==> src/rtl/hazard_control_unit.sv <==
// hazard_control_unit: pipeline stall/flush control for load-use hazards, taken branches and multi-cycle MDU ops.
module hazard_control_unit #(
  parameter int MDU_TIMEOUT = 64,
  parameter int CNT_W       = 32
) (
  input  logic             clk,
  input  logic             rst_n,
  input  logic [4:0]       rs1_if_id,
  input  logic [4:0]       rs2_if_id,
  input  logic             use_rs1,
  input  logic             use_rs2,
  input  logic [4:0]       rd_id_ex,
  input  logic             mem_read_id_ex,
  input  logic             branch_taken_ex,
  input  logic             mdu_start,
  input  logic             mdu_done,
  output logic             pc_write,
  output logic             if_id_write,
  output logic             if_id_flush,
  output logic             id_ex_flush,
  output logic             ex_hold,
  output logic             mdu_timeout,
  output logic [CNT_W-1:0] stall_count,
  output logic [CNT_W-1:0] flush_count
);
  typedef enum logic {IDLE, BUSY} state_t;
  state_t     state_q;
  logic [7:0] busy_cnt_q;
  logic       timeout_now;
  logic       lu;
  always_comb begin
    timeout_now = (state_q == BUSY) && !mdu_done && (busy_cnt_q == 8'(MDU_TIMEOUT - 1));
    ex_hold     = (state_q == IDLE) ? (mdu_start && !mdu_done) : (!mdu_done && !timeout_now);
    lu          = mem_read_id_ex && (rd_id_ex != 5'd0) &&
                  ((use_rs1 && rs1_if_id == rd_id_ex) || (use_rs2 && rs2_if_id == rd_id_ex));
    pc_write    = !ex_hold && (branch_taken_ex || !lu);
    if_id_write = pc_write;
    if_id_flush = !ex_hold && branch_taken_ex;
    id_ex_flush = !ex_hold && (branch_taken_ex || lu);
  end
  always_ff @(posedge clk or negedge rst_n) begin
    if (!rst_n) begin
      state_q     <= IDLE;
      busy_cnt_q  <= 8'd0;
      mdu_timeout <= 1'b0;
    end else if (state_q == IDLE) begin
      if (mdu_start && !mdu_done) begin
        state_q    <= BUSY;
        busy_cnt_q <= 8'd0;
      end
    end else if (mdu_done) begin
      state_q <= IDLE;
    end else if (timeout_now) begin
      state_q     <= IDLE;
      mdu_timeout <= 1'b1;
    end else begin
      busy_cnt_q <= busy_cnt_q + 8'd1;
    end
  end
  // performance counters saturate at all-ones
  always_ff @(posedge clk or negedge rst_n) begin
    if (!rst_n) begin
      stall_count <= '0;
      flush_count <= '0;
    end else begin
      if (!pc_write && stall_count != '1) stall_count <= stall_count + CNT_W'(1);
      if (if_id_flush && flush_count != '1) flush_count <= flush_count + CNT_W'(1);
    end
  end
endmodule

==> config.mk <==
export PLATFORM = asap7
export DESIGN_NAME = hazard_control_unit
export DESIGN_NICKNAME = d
export VERILOG_FILES = /design/src/rtl/hazard_control_unit.sv
export SDC_FILE = /design/constraint.sdc
export NUM_CORES = 1
export LEC_CHECK = 0
export ABC_AREA = 1
export BUFFER_PORTS_ARGS = -buffer_cell BUFx2_ASAP7_75t_R
export CAP_MARGIN = 10
export CORE_MARGIN = 1.2
export CORE_UTILIZATION = 44
export CORNER = WC
export CTS_BUF_LIST = BUFx2_ASAP7_75t_R
export DETAILED_ROUTE_END_ITERATION = 10
export GPL_TIMING_DRIVEN = 0
export PLACE_DENSITY = 0.78
export SLEW_MARGIN = 20
export SYNTH_ARGS = -nofsm -noshare
export SYNTH_HDL_FRONTEND = slang
export SYNTH_SLANG_ARGS = --single-unit
==> constraint.sdc <==
# times in ps, capacitances in fF
create_clock -name clk -period 432 [get_ports clk]
set_input_delay 21.6 -clock clk [delete_from_list [all_inputs] [get_ports clk]]
set_output_delay 21.6 -clock clk [all_outputs]
set_load 2 [all_outputs]
==> impl_metrics.yaml, run 1 <==
cts:
  clk_latency_ps: 102
  path_clk_slew_ps: 55
  clockBufferDepth: 2
  cts_made_buffers: 9
  cts_tree: "built"
  clock_sinks: 74
  h-tree-depth: 3
  cts-root-buf: "BUFx2"
timing:
  max_slew_margin_pct: 53.09
  finalCritPeriodShare_pct: 114.9
  period_minus_slack_ps: 496.4
  max_freq_mhz: 2014
  drv_slew: 0
  skew_ps: 11.62
  worstMarginPinSlew_ps: 150.1
  rsz0062_at_grt: "yes"
  holdWs_ps: 10.07
  setup_ws_ps: -64.45
  hold_viol: 0
  setup_viol: 67
power:
  p_leak_nw: 1201
  clkPwrFrac_pct: 17.8
  pwr-share-seq_pct: 35.6
  power.switching_uw: 191.7
  power.density_nw_per_um2: 4379
  ir_worst_vdd_mv: 1.615
  finalPower_uw: 450.8
  switching_share_pct: 42.53
  p_int_uw: 257.9
  power_frac_comb_pct: 46.6
routing:
  wl_mm: 1.618
  vias: 5842
  drc: 0
  viasPerCell: 6.202
  wl_m4_um: 141
  dr.pass1.iters: 4
  wl_per_cell_um: 1.718
  m2_length_um: 606
  ant_nets: 0
  drt_iter0_drc: 82
  wl_m3_um: 802
global_routing:
  grt_pass1_vias: 5559
  grt_pass1_wl_mm: 2.598
  grt_overflow: 0
  grt_max_degree: 31
  grt_usage_pct: 8.153
synthesis:
  synth_warnings: 1
  ys_seq_elements: 74
  synthCells: 578
  synth.avg_cell_area_sq_um: 0.1335
  synth_ff_type: "DFFASRHQNx1"
  syn_area_sq_um: 77.14
  synth_top_cell_area_share_pct: 36.36
  ys_types: 30
  yosys.area.top_type: "DFFASRHQNx1"
  yosysSeqAreaShare_pct: 36.36
  yosys-top-cells-area: "DFFASRHQNx1 36%, OAI21x1 15%, XOR2x2 8.9%"
  async_flop_share_pct: 100.0
placement:
  place_ws_ps: -95.47
  port_buffers: 92
  gp_congestion: 0.5519
  place_hpwl_mm: 1.168
status:
  status: "finished, violations left"
  violations: "setup timing"
final_layout:
  final_nets: 865
  seq_area_sq_um: 28.05
  post_route_cells_drive_above_1_share_pct: 39.48
  antenna_cells: 0
  multi_input_area_sq_um: 45.50
  filler_cell_count: 870
  syn_to_final_growth_pct: 33.43
die:
  initial_core_util_pct: 45.18
  die_area_sq_um: 244.6
  core_area_sq_um: 170.8
  chipWidth_um: 15.64
  io_pins: 93
  num_rows: 48
  die_h_um: 15.64
setup_path:
  startpoint: "busy_cnt_q[1]"
  worstPathMaxFanout: 6
  crit_type: "register to register"
  critPathLaunchType: "register"
  rr_startpoint: "busy_cnt_q[1]"
  critPathRequiredTime_ps: 503
  crit_arrival_ps: 568
  endpoint_kind: "register"
min_path:
  hp-start: "mdu_done"
  worstHoldPathType: "primary input to register"
flow_run:
  maxCapViolCount: 0
-- timing repair --
action | CTS | global route
endpoints found under the setup margin | 73 | 67
hold endpoints to repair | 75 | 6
resized for setup | 84 | 26
pin swaps | 21 | 13
setup buffers | 66 | 11
cloned | 6 | 0
hold buffers | 5 | 1
-- cells by family after synthesis --
| logic type | Yosys count | synth area share [%] |
|---|---|---|
| buf+inv | 115 | 7.711 |
| other cells | 1 | 0.05670 |
| flops | 74 | 36.36 |
| xor+xnor | 44 | 9.148 |
| simple gates | 201 | 25.72 |
| compound gates | 143 | 21.00 |
-- worst max-delay path, stage by stage (launching register included) --
cell and delay, ps:
DFFASRHQNx1 116, NOR2x2 30, NAND2x2 28, NOR2x2 23, AND3x4 48, NOR2x2 20, BUFx6f 31, INVx5 12
BUFx6f 24, AOI21x1 33, NAND2x2 41, BUFx6f 42, OAI21x1 18
-- sequential cells by signal, indices dropped and copies added (netlist names) --
name,cells
state_q,1
stall_count,32
flush_count,32
busy_cnt_q,8
mdu_timeout,1
-- per-layer routing --
layer	GRT usage (%)	part of all wire [%]
M4	2.133	8.7
M7	0	0
M2	18.13	37
M6	0	0
M5	2.772	4.1
M3	16.69	50
-- per-stage QoR --
stage	util [%]	std cells	TNS, ps	area (sq um)
2_1_floorplan	-	651	-1700	80.99
3_3_place_gp	53.00	839	-3811	90.50
3_5_place_dp	53.39	841	-3959	91.17
4_1_cts	59.36	933	-1964	101.4
5_1_grt	60.28	942	-4365	102.9
6_report	60.28	942	-3288	102.9
-- cells in the mapped netlist, types with 6 or more instances --
master       number
NAND3x1           7
OAI21x1          99
BUFx2             8
XOR2x2           43
AND2x2           22
AO21x1           16
INVx1            91
AND3x1           18
NAND2x1          62
BUFx3             6
NOR3x1           11
AOI21x1          24
NOR2x1           55
AND4x1            9
INVx2             6
DFFASRHQNx1      74
-- placed cells by master, fill, tap and decap left out, types with 2 or more instances in the layout --
master       instances
XOR2x2              43
BUFx3               11
TIEHIx1             74
NOR2x2              12
INVx5                2
OR3x1                4
NOR3x2               3
AO21x1              15
NAND3x1              6
INVx2                9
OR2x2                2
BUFx2              161
NAND2x1             46
BUFx6f              29
BUFx16f              2
NOR3x1               8
INVx3                3
DFFASRHQNx1         74
NAND2x2             20
AND2x4               4
OAI21x1             99
NOR2x1              45
AOI21x1             24
NAND3x2              3
AND4x1               8
BUFx12f              3
INVx1               88
AND2x2              18
OA21x2               3
AND3x1              18
-- power groups by stage --
stage	combinational, mW	sequential, mW	clock, mW
6_report	0.210	0.160	0.0804
5_1_grt	0.221	0.162	0.0869
4_1_cts	0.205	0.160	0.0821
3_3_place_gp	0.164	0.170	0
3_5_place_dp	0.166	0.170	0
2_1_floorplan	0.124	0.167	0
-- final timing paths --
check / endpoint / slack (ps) / cells past startpoint
setup / recovery: stall_count[3] / -64 / 12
hold / removal: busy_cnt_q[6] / 10 / 5
setup reg to reg: stall_count[3] / -64 / 12
hold reg to reg: mdu_timeout / 80 / 1
max in group asynchronous: busy_cnt_q[2] / 243 / 7
min in group asynchronous: flush_count[23] / 32 / 6
-- cell type report --
type	instances	area share, %
Buffer	17	2.195
Clock buffer	10	0.7082
Clock inverter	5	0.3683
Inverter	98	4.377
Multi-Input combinational cell	388	44.21
Sequential cell	74	27.25
Tap cell	96	2.720
Tie cell	74	3.144
Timing Repair Buffer	180	15.03
No activity file was read; power rests on OpenSTA's default activity.
==> inputs of run 2 (changes only) <==
--- a/config.mk
+++ b/config.mk
@@ -9,12 +9,12 @@
 export BUFFER_PORTS_ARGS = -buffer_cell BUFx2_ASAP7_75t_R
 export CAP_MARGIN = 10
 export CORE_MARGIN = 1.2
-export CORE_UTILIZATION = 44
+export CORE_UTILIZATION = 28
 export CORNER = WC
 export CTS_BUF_LIST = BUFx2_ASAP7_75t_R
 export DETAILED_ROUTE_END_ITERATION = 10
 export GPL_TIMING_DRIVEN = 0
-export PLACE_DENSITY = 0.78
+export PLACE_DENSITY = 0.59
 export SLEW_MARGIN = 20
 export SYNTH_ARGS = -nofsm -noshare
 export SYNTH_HDL_FRONTEND = slang
==> impl_metrics.yaml, run 2 (synthesis results as in run 1) <==
die:
  initial_core_util_pct: 28.82
  die_h_um: 19.00
  chipWidth_um: 19.00
  num_rows: 60
  io_pins: 93
  die_area_sq_um: 360.9
  core_area_sq_um: 267.7
final_layout:
  filler_cell_count: 1391
  final_cell_area_sq_um: 104.3
  final_cells: 963
  post_route_cells_drive_above_1_share_pct: 39.03
  final_nets: 861
  antenna_cells: 0
  layout_commonest_cell: "BUFx2"
  reg.largest.list: "flush_count x32, stall_count x32, busy_cnt_q x8"
  multi_input_area_sq_um: 45.43
  syn_to_final_growth_pct: 35.25
  seq_area_sq_um: 28.05
  final_cell_mix: "153 x BUFx2, 99 x OAI21x1, 88 x INVx1"
placement:
  dpl_cell_area_sq_um: 91.88
  dp.cells: 865
  place_hpwl_mm: 1.284
  gp_congestion: 0.5241
  port_buffers: 92
timing:
  period_minus_slack_ps: 498.2
  hold_viol: 0
  holdWs_ps: 25.14
  rsz0062_at_grt: "yes"
  finalCritPeriodShare_pct: 115.3
  worstMarginPinSlew_ps: 102.0
  max_slew_margin_pct: 68.13
  setup_ws_ps: -66.15
  setup_viol: 70
  drv_slew: 0
  skew_ps: 15.74
  max_freq_mhz: 2007
flow_run:
  maxCapViolCount: 0
global_routing:
  grt_overflow: 0
  grt_usage_pct: 5.898
  grt_pass1_vias: 5401
  grt_max_degree: 34
  grt_pass1_wl_mm: 2.760
routing:
  ant_nets: 0
  wl_per_cell_um: 1.806
  viasPerCell: 6.056
  drc: 0
  drt_iter0_drc: 67
  vias: 5832
  wl_mm: 1.739
  dr.pass1.iters: 4
cts:
  cts-root-buf: "BUFx2"
  clock_sinks: 74
  path_clk_slew_ps: 64
  cts_tree: "built"
  cts_made_buffers: 9
  clk_latency_ps: 111
  h-tree-depth: 3
  clockBufferDepth: 2
setup_path:
  crit_type: "register to output pin"
  critPathLaunchType: "register"
  critPathRequiredTime_ps: 410
  endpoint_kind: "output pin"
  worstPathMaxFanout: 3
  crit_arrival_ps: 477
power:
  p_leak_nw: 1206
  clkPwrFrac_pct: 19.5
  power_frac_comb_pct: 45.8
  power.density_nw_per_um2: 4464
  p_int_uw: 261.8
  power.switching_uw: 202.8
  pwr-share-seq_pct: 34.6
  ir_worst_vdd_mv: 2.055
  switching_share_pct: 43.53
status:
  violations: "setup timing"
  status: "finished, violations left"
min_path:
  worstHoldPathType: "primary input to register"
## run 2: changes by cell type in the layout (fill, tap and decap cells not counted), moves of 3 or more
cell,delta
AND2x2,+3
AND2x4,-3
BUFx2,-8
NAND2x1,+6
NAND2x2,-6
## run 2: final cells by class
type	instances	share of cell area (%)
buffer	16	2.082
clock inverter	7	1.006
sequential	74	26.89
tap	120	3.354
tie	74	3.102
timing repair buffer	177	15.08
inverter	98	4.318
multi-input combinational	388	43.54
clock buffer	9	0.6288
## run 2: worst max-delay path, cell delays in order, from the launching register on
cell and delay (ps):
DFFASRHQNx1 117, INVx3 18, AND4x2 59, AND3x4 47, NOR2x2 19, AOI21x1 33
BUFx6f 35, BUFx6f 22, BUFx6f 21
## run 2: path summary, 6_finish.rpt
path | slack (ps) | startpoint | endpoint | depth (start not counted)
setup / recovery | -66 | state_q | pc_write | 8
hold / removal | 25 | mdu_done | busy_cnt_q[6] | 6
setup reg to reg | -60 | busy_cnt_q[0] | flush_count[0] | 10
hold reg to reg | 80 | mdu_timeout | mdu_timeout | 1
max in group asynchronous | 283 | rst_n | flush_count[0] | 7
min in group asynchronous | 26 | rst_n | stall_count[16] | 6
## run 2: through the flow
stage / worst slack (ps) / power (mW) / TNS (ps) / utilization, %
after floorplan: -55.55 / 0.2915 / -1700 / -
after global placement: -99.17 / 0.3359 / -4162 / 34.07
after detailed placement: -99.06 / 0.3389 / -4278 / 34.32
after CTS: -75.43 / 0.4539 / -2935 / 37.79
after global routing: -94.66 / 0.4870 / -3996 / 38.98
final: -66.15 / 0.4658 / -2623 / 38.98
## run 2: repair_timing
item,in CTS,in global routing
endpoints found under the hold margin,78,3
setup buffers,54,16
cloned,3,2
pin swaps,10,11
setup endpoints to repair,72,70
hold buffers,8,1
resized for setup,70,36
## run 2: metal layers
| layer | GRT usage, % | wire (um) | vias to the layer above |
|---|---|---|---|
| M3 | 11.81 | 856 | 230 |
| M5 | 1.849 | 58 | 0 |
| M1 | - | - | 2268 |
| M6 | 0 | 0 | 0 |
| M7 | 0 | 0 | - |
| M4 | 1.585 | 108 | 64 |
| M2 | 13.60 | 716 | 3270 |
## run 2: power by group through the flow
stage	sequential (mW)	combinational, mW	clock [mW]
CTS	0.161	0.200	0.0928
global route	0.163	0.225	0.0981
finish	0.161	0.213	0.0910
global placement	0.170	0.166	0
detailed placement	0.170	0.169	0
floorplan	0.167	0.124	0
==> inputs of run 3 (changes only) <==
--- a/config.mk
+++ b/config.mk
@@ -14,7 +14,7 @@
 export CTS_BUF_LIST = BUFx2_ASAP7_75t_R
 export DETAILED_ROUTE_END_ITERATION = 10
 export GPL_TIMING_DRIVEN = 0
-export PLACE_DENSITY = 0.59
+export PLACE_DENSITY = 0.57
 export SLEW_MARGIN = 20
 export SYNTH_ARGS = -nofsm -noshare
 export SYNTH_HDL_FRONTEND = slang
==> constraint.sdc (replaced) <==
# times in ps, capacitances in fF
create_clock -name clk -period 560 [get_ports clk]
set_input_delay 28 -clock clk [delete_from_list [all_inputs] [get_ports clk]]
set_output_delay 28 -clock clk [all_outputs]
set_load 2 [all_outputs]
==> impl_metrics.yaml, run 3 (synthesis results as in run 1) <==
status:
  status: "finished, final reports clean"
setup_path:
  worstPathMaxFanout: 10
  crit_type: "register to register"
  endpoint_kind: "register"
  rr_startpoint: "flush_count[10]"
  r2r-end: "flush_count[25]"
  critPathRequiredTime_ps: 631
  critPathLaunchType: "register"
  startpoint: "flush_count[10]"
  r2r_slack_ps: 28
  rr_worst_depth: 9
  crit_arrival_ps: 603
  critPathCapture: "flush_count[25]"
final_layout:
  post_route_cells_drive_above_1_share_pct: 31.05
  final_nets: 807
  filler_cell_count: 1395
  reg.largest.list: "flush_count x32, stall_count x32, busy_cnt_q x8"
  seq_area_sq_um: 28.05
  multi_input_area_sq_um: 43.29
  antenna_cells: 0
  final_cell_mix: "134 x BUFx2, 99 x OAI21x1, 91 x INVx1"
  layout_commonest_cell: "BUFx2"
  syn_to_final_growth_pct: 22.81
flow_run:
  maxCapViolCount: 0
global_routing:
  grt_max_degree: 30
  grt_pass1_wl_mm: 2.618
  grt_pass1_vias: 5151
  grt_overflow: 0
  grt_usage_pct: 5.629
routing:
  dr.pass1.iters: 3
  wl_mm: 1.639
  ant_nets: 0
  drt_iter0_drc: 83
  wl_per_cell_um: 1.803
  drc: 0
  viasPerCell: 6.014
  vias: 5467
power:
  p_leak_nw: 1010
  finalPower_uw: 324.5
  power.density_nw_per_um2: 3425
  ir_worst_vdd_mv: 0.8722
timing:
  finalCritPeriodShare_pct: 94.95
  drv_slew: 0
  worstMarginPinSlew_ps: 166.1
  rsz0062_at_grt: "no"
  skew_ps: 12.69
  max_slew_margin_pct: 48.10
  period_minus_slack_ps: 531.7
  max_freq_mhz: 1881
  tns_ps: 0
  hold_viol: 0
  setup_viol: 0
min_path:
  worstHoldPathCells: 5
  hp-start: "mdu_done"
  worstHoldPathType: "primary input to register"
die:
  die_area_sq_um: 360.9
  chipWidth_um: 19.00
  die_h_um: 19.00
  num_rows: 60
  io_pins: 93
  initial_core_util_pct: 28.82
  core_area_sq_um: 267.7
placement:
  gp_congestion: 0.5234
  port_buffers: 92
  place_hpwl_mm: 1.295
cts:
  h-tree-depth: 3
  clk_latency_ps: 105
  cts_made_buffers: 9
  path_clk_slew_ps: 68
  clock_sinks: 74
  cts_tree: "built"
  clockBufferDepth: 2
  cts-root-buf: "BUFx2"
run 3: cell types whose count changed in the layout (fill, tap and decap cells not counted), moves of 4 or more:
cell     previous run  this run
BUFx12f             5         0
BUFx6f             30         4
NOR2x2             13         3
BUFx2             153       134
BUFx3              11         7
NOR3x2              4         0
NAND2x2            14         5
NOR2x1             44        54
NAND2x1            52        61
NOR3x1              7        11
run 3: worst min path at each step:
stage,endpoint,slack (ps)
after floorplan,busy_cnt_q[0],-0.2
after global placement,mdu_timeout,86
after detailed placement,flush_count[4],39
after CTS,flush_count[9],0.5
after global routing,busy_cnt_q[6],5
final,busy_cnt_q[6],14
run 3: worst max-delay path, stage by stage (launching register included):
cell and delay [ps]:
DFFASRHQNx1 119, NOR2x1 47, NAND2x1 29, NOR2x1 38, NAND3x2 48, NOR3x1 50, AOI21x1 39, BUFx2 75
NAND2x1 30, OAI21x1 16
run 3: through the flow:
stage	utilization [%]	setup slack (ps)	area, sq um	hold slack (ps)	cells
3_5_place_dp	34.08	15.38	91.23	38.79	865
5_1_grt	35.39	0.3997	94.74	5.141	909
6_report	35.39	28.26	94.74	14.35	909
3_3_place_gp	33.82	14.64	90.54	86.46	863
2_1_floorplan	-	71.35	80.34	-0.2478	651
4_1_cts	34.95	0.7332	93.56	0.5208	895
run 3: report_power, final:
group	total, mW	switching (mW)	internal [mW]
sequential	0.127	0.0180	0.109
clock	0.0640	0.0467	0.0172
combinational	0.133	0.0752	0.0573
total	0.324	0.140	0.184
run 3: metal layers:
metal	wire length (um)	track usage, %
M7	0	0
M6	0	0
M5	55	2.005
M4	96	1.456
M3	794	11.04
M2	692	13.08
run 3: cell type report:
cell class	count	area share, %
Multi-Input combinational cell	388	45.69
Sequential cell	74	29.61
Timing Repair Buffer	122	9.972
Inverter	98	4.648
Tap cell	120	3.693
Tie cell	74	3.416
Buffer	17	1.708
Clock buffer	9	0.6925
Clock inverter	7	0.5694
run 3: what timing repair did:
action	CTS	global route
gates resized for setup	4	4
setup buffers	8	13
pin swaps	2	2
cloned	0	0
hold buffers	6	1
endpoints found under the setup margin	4	16
endpoints found under the hold margin	80	6
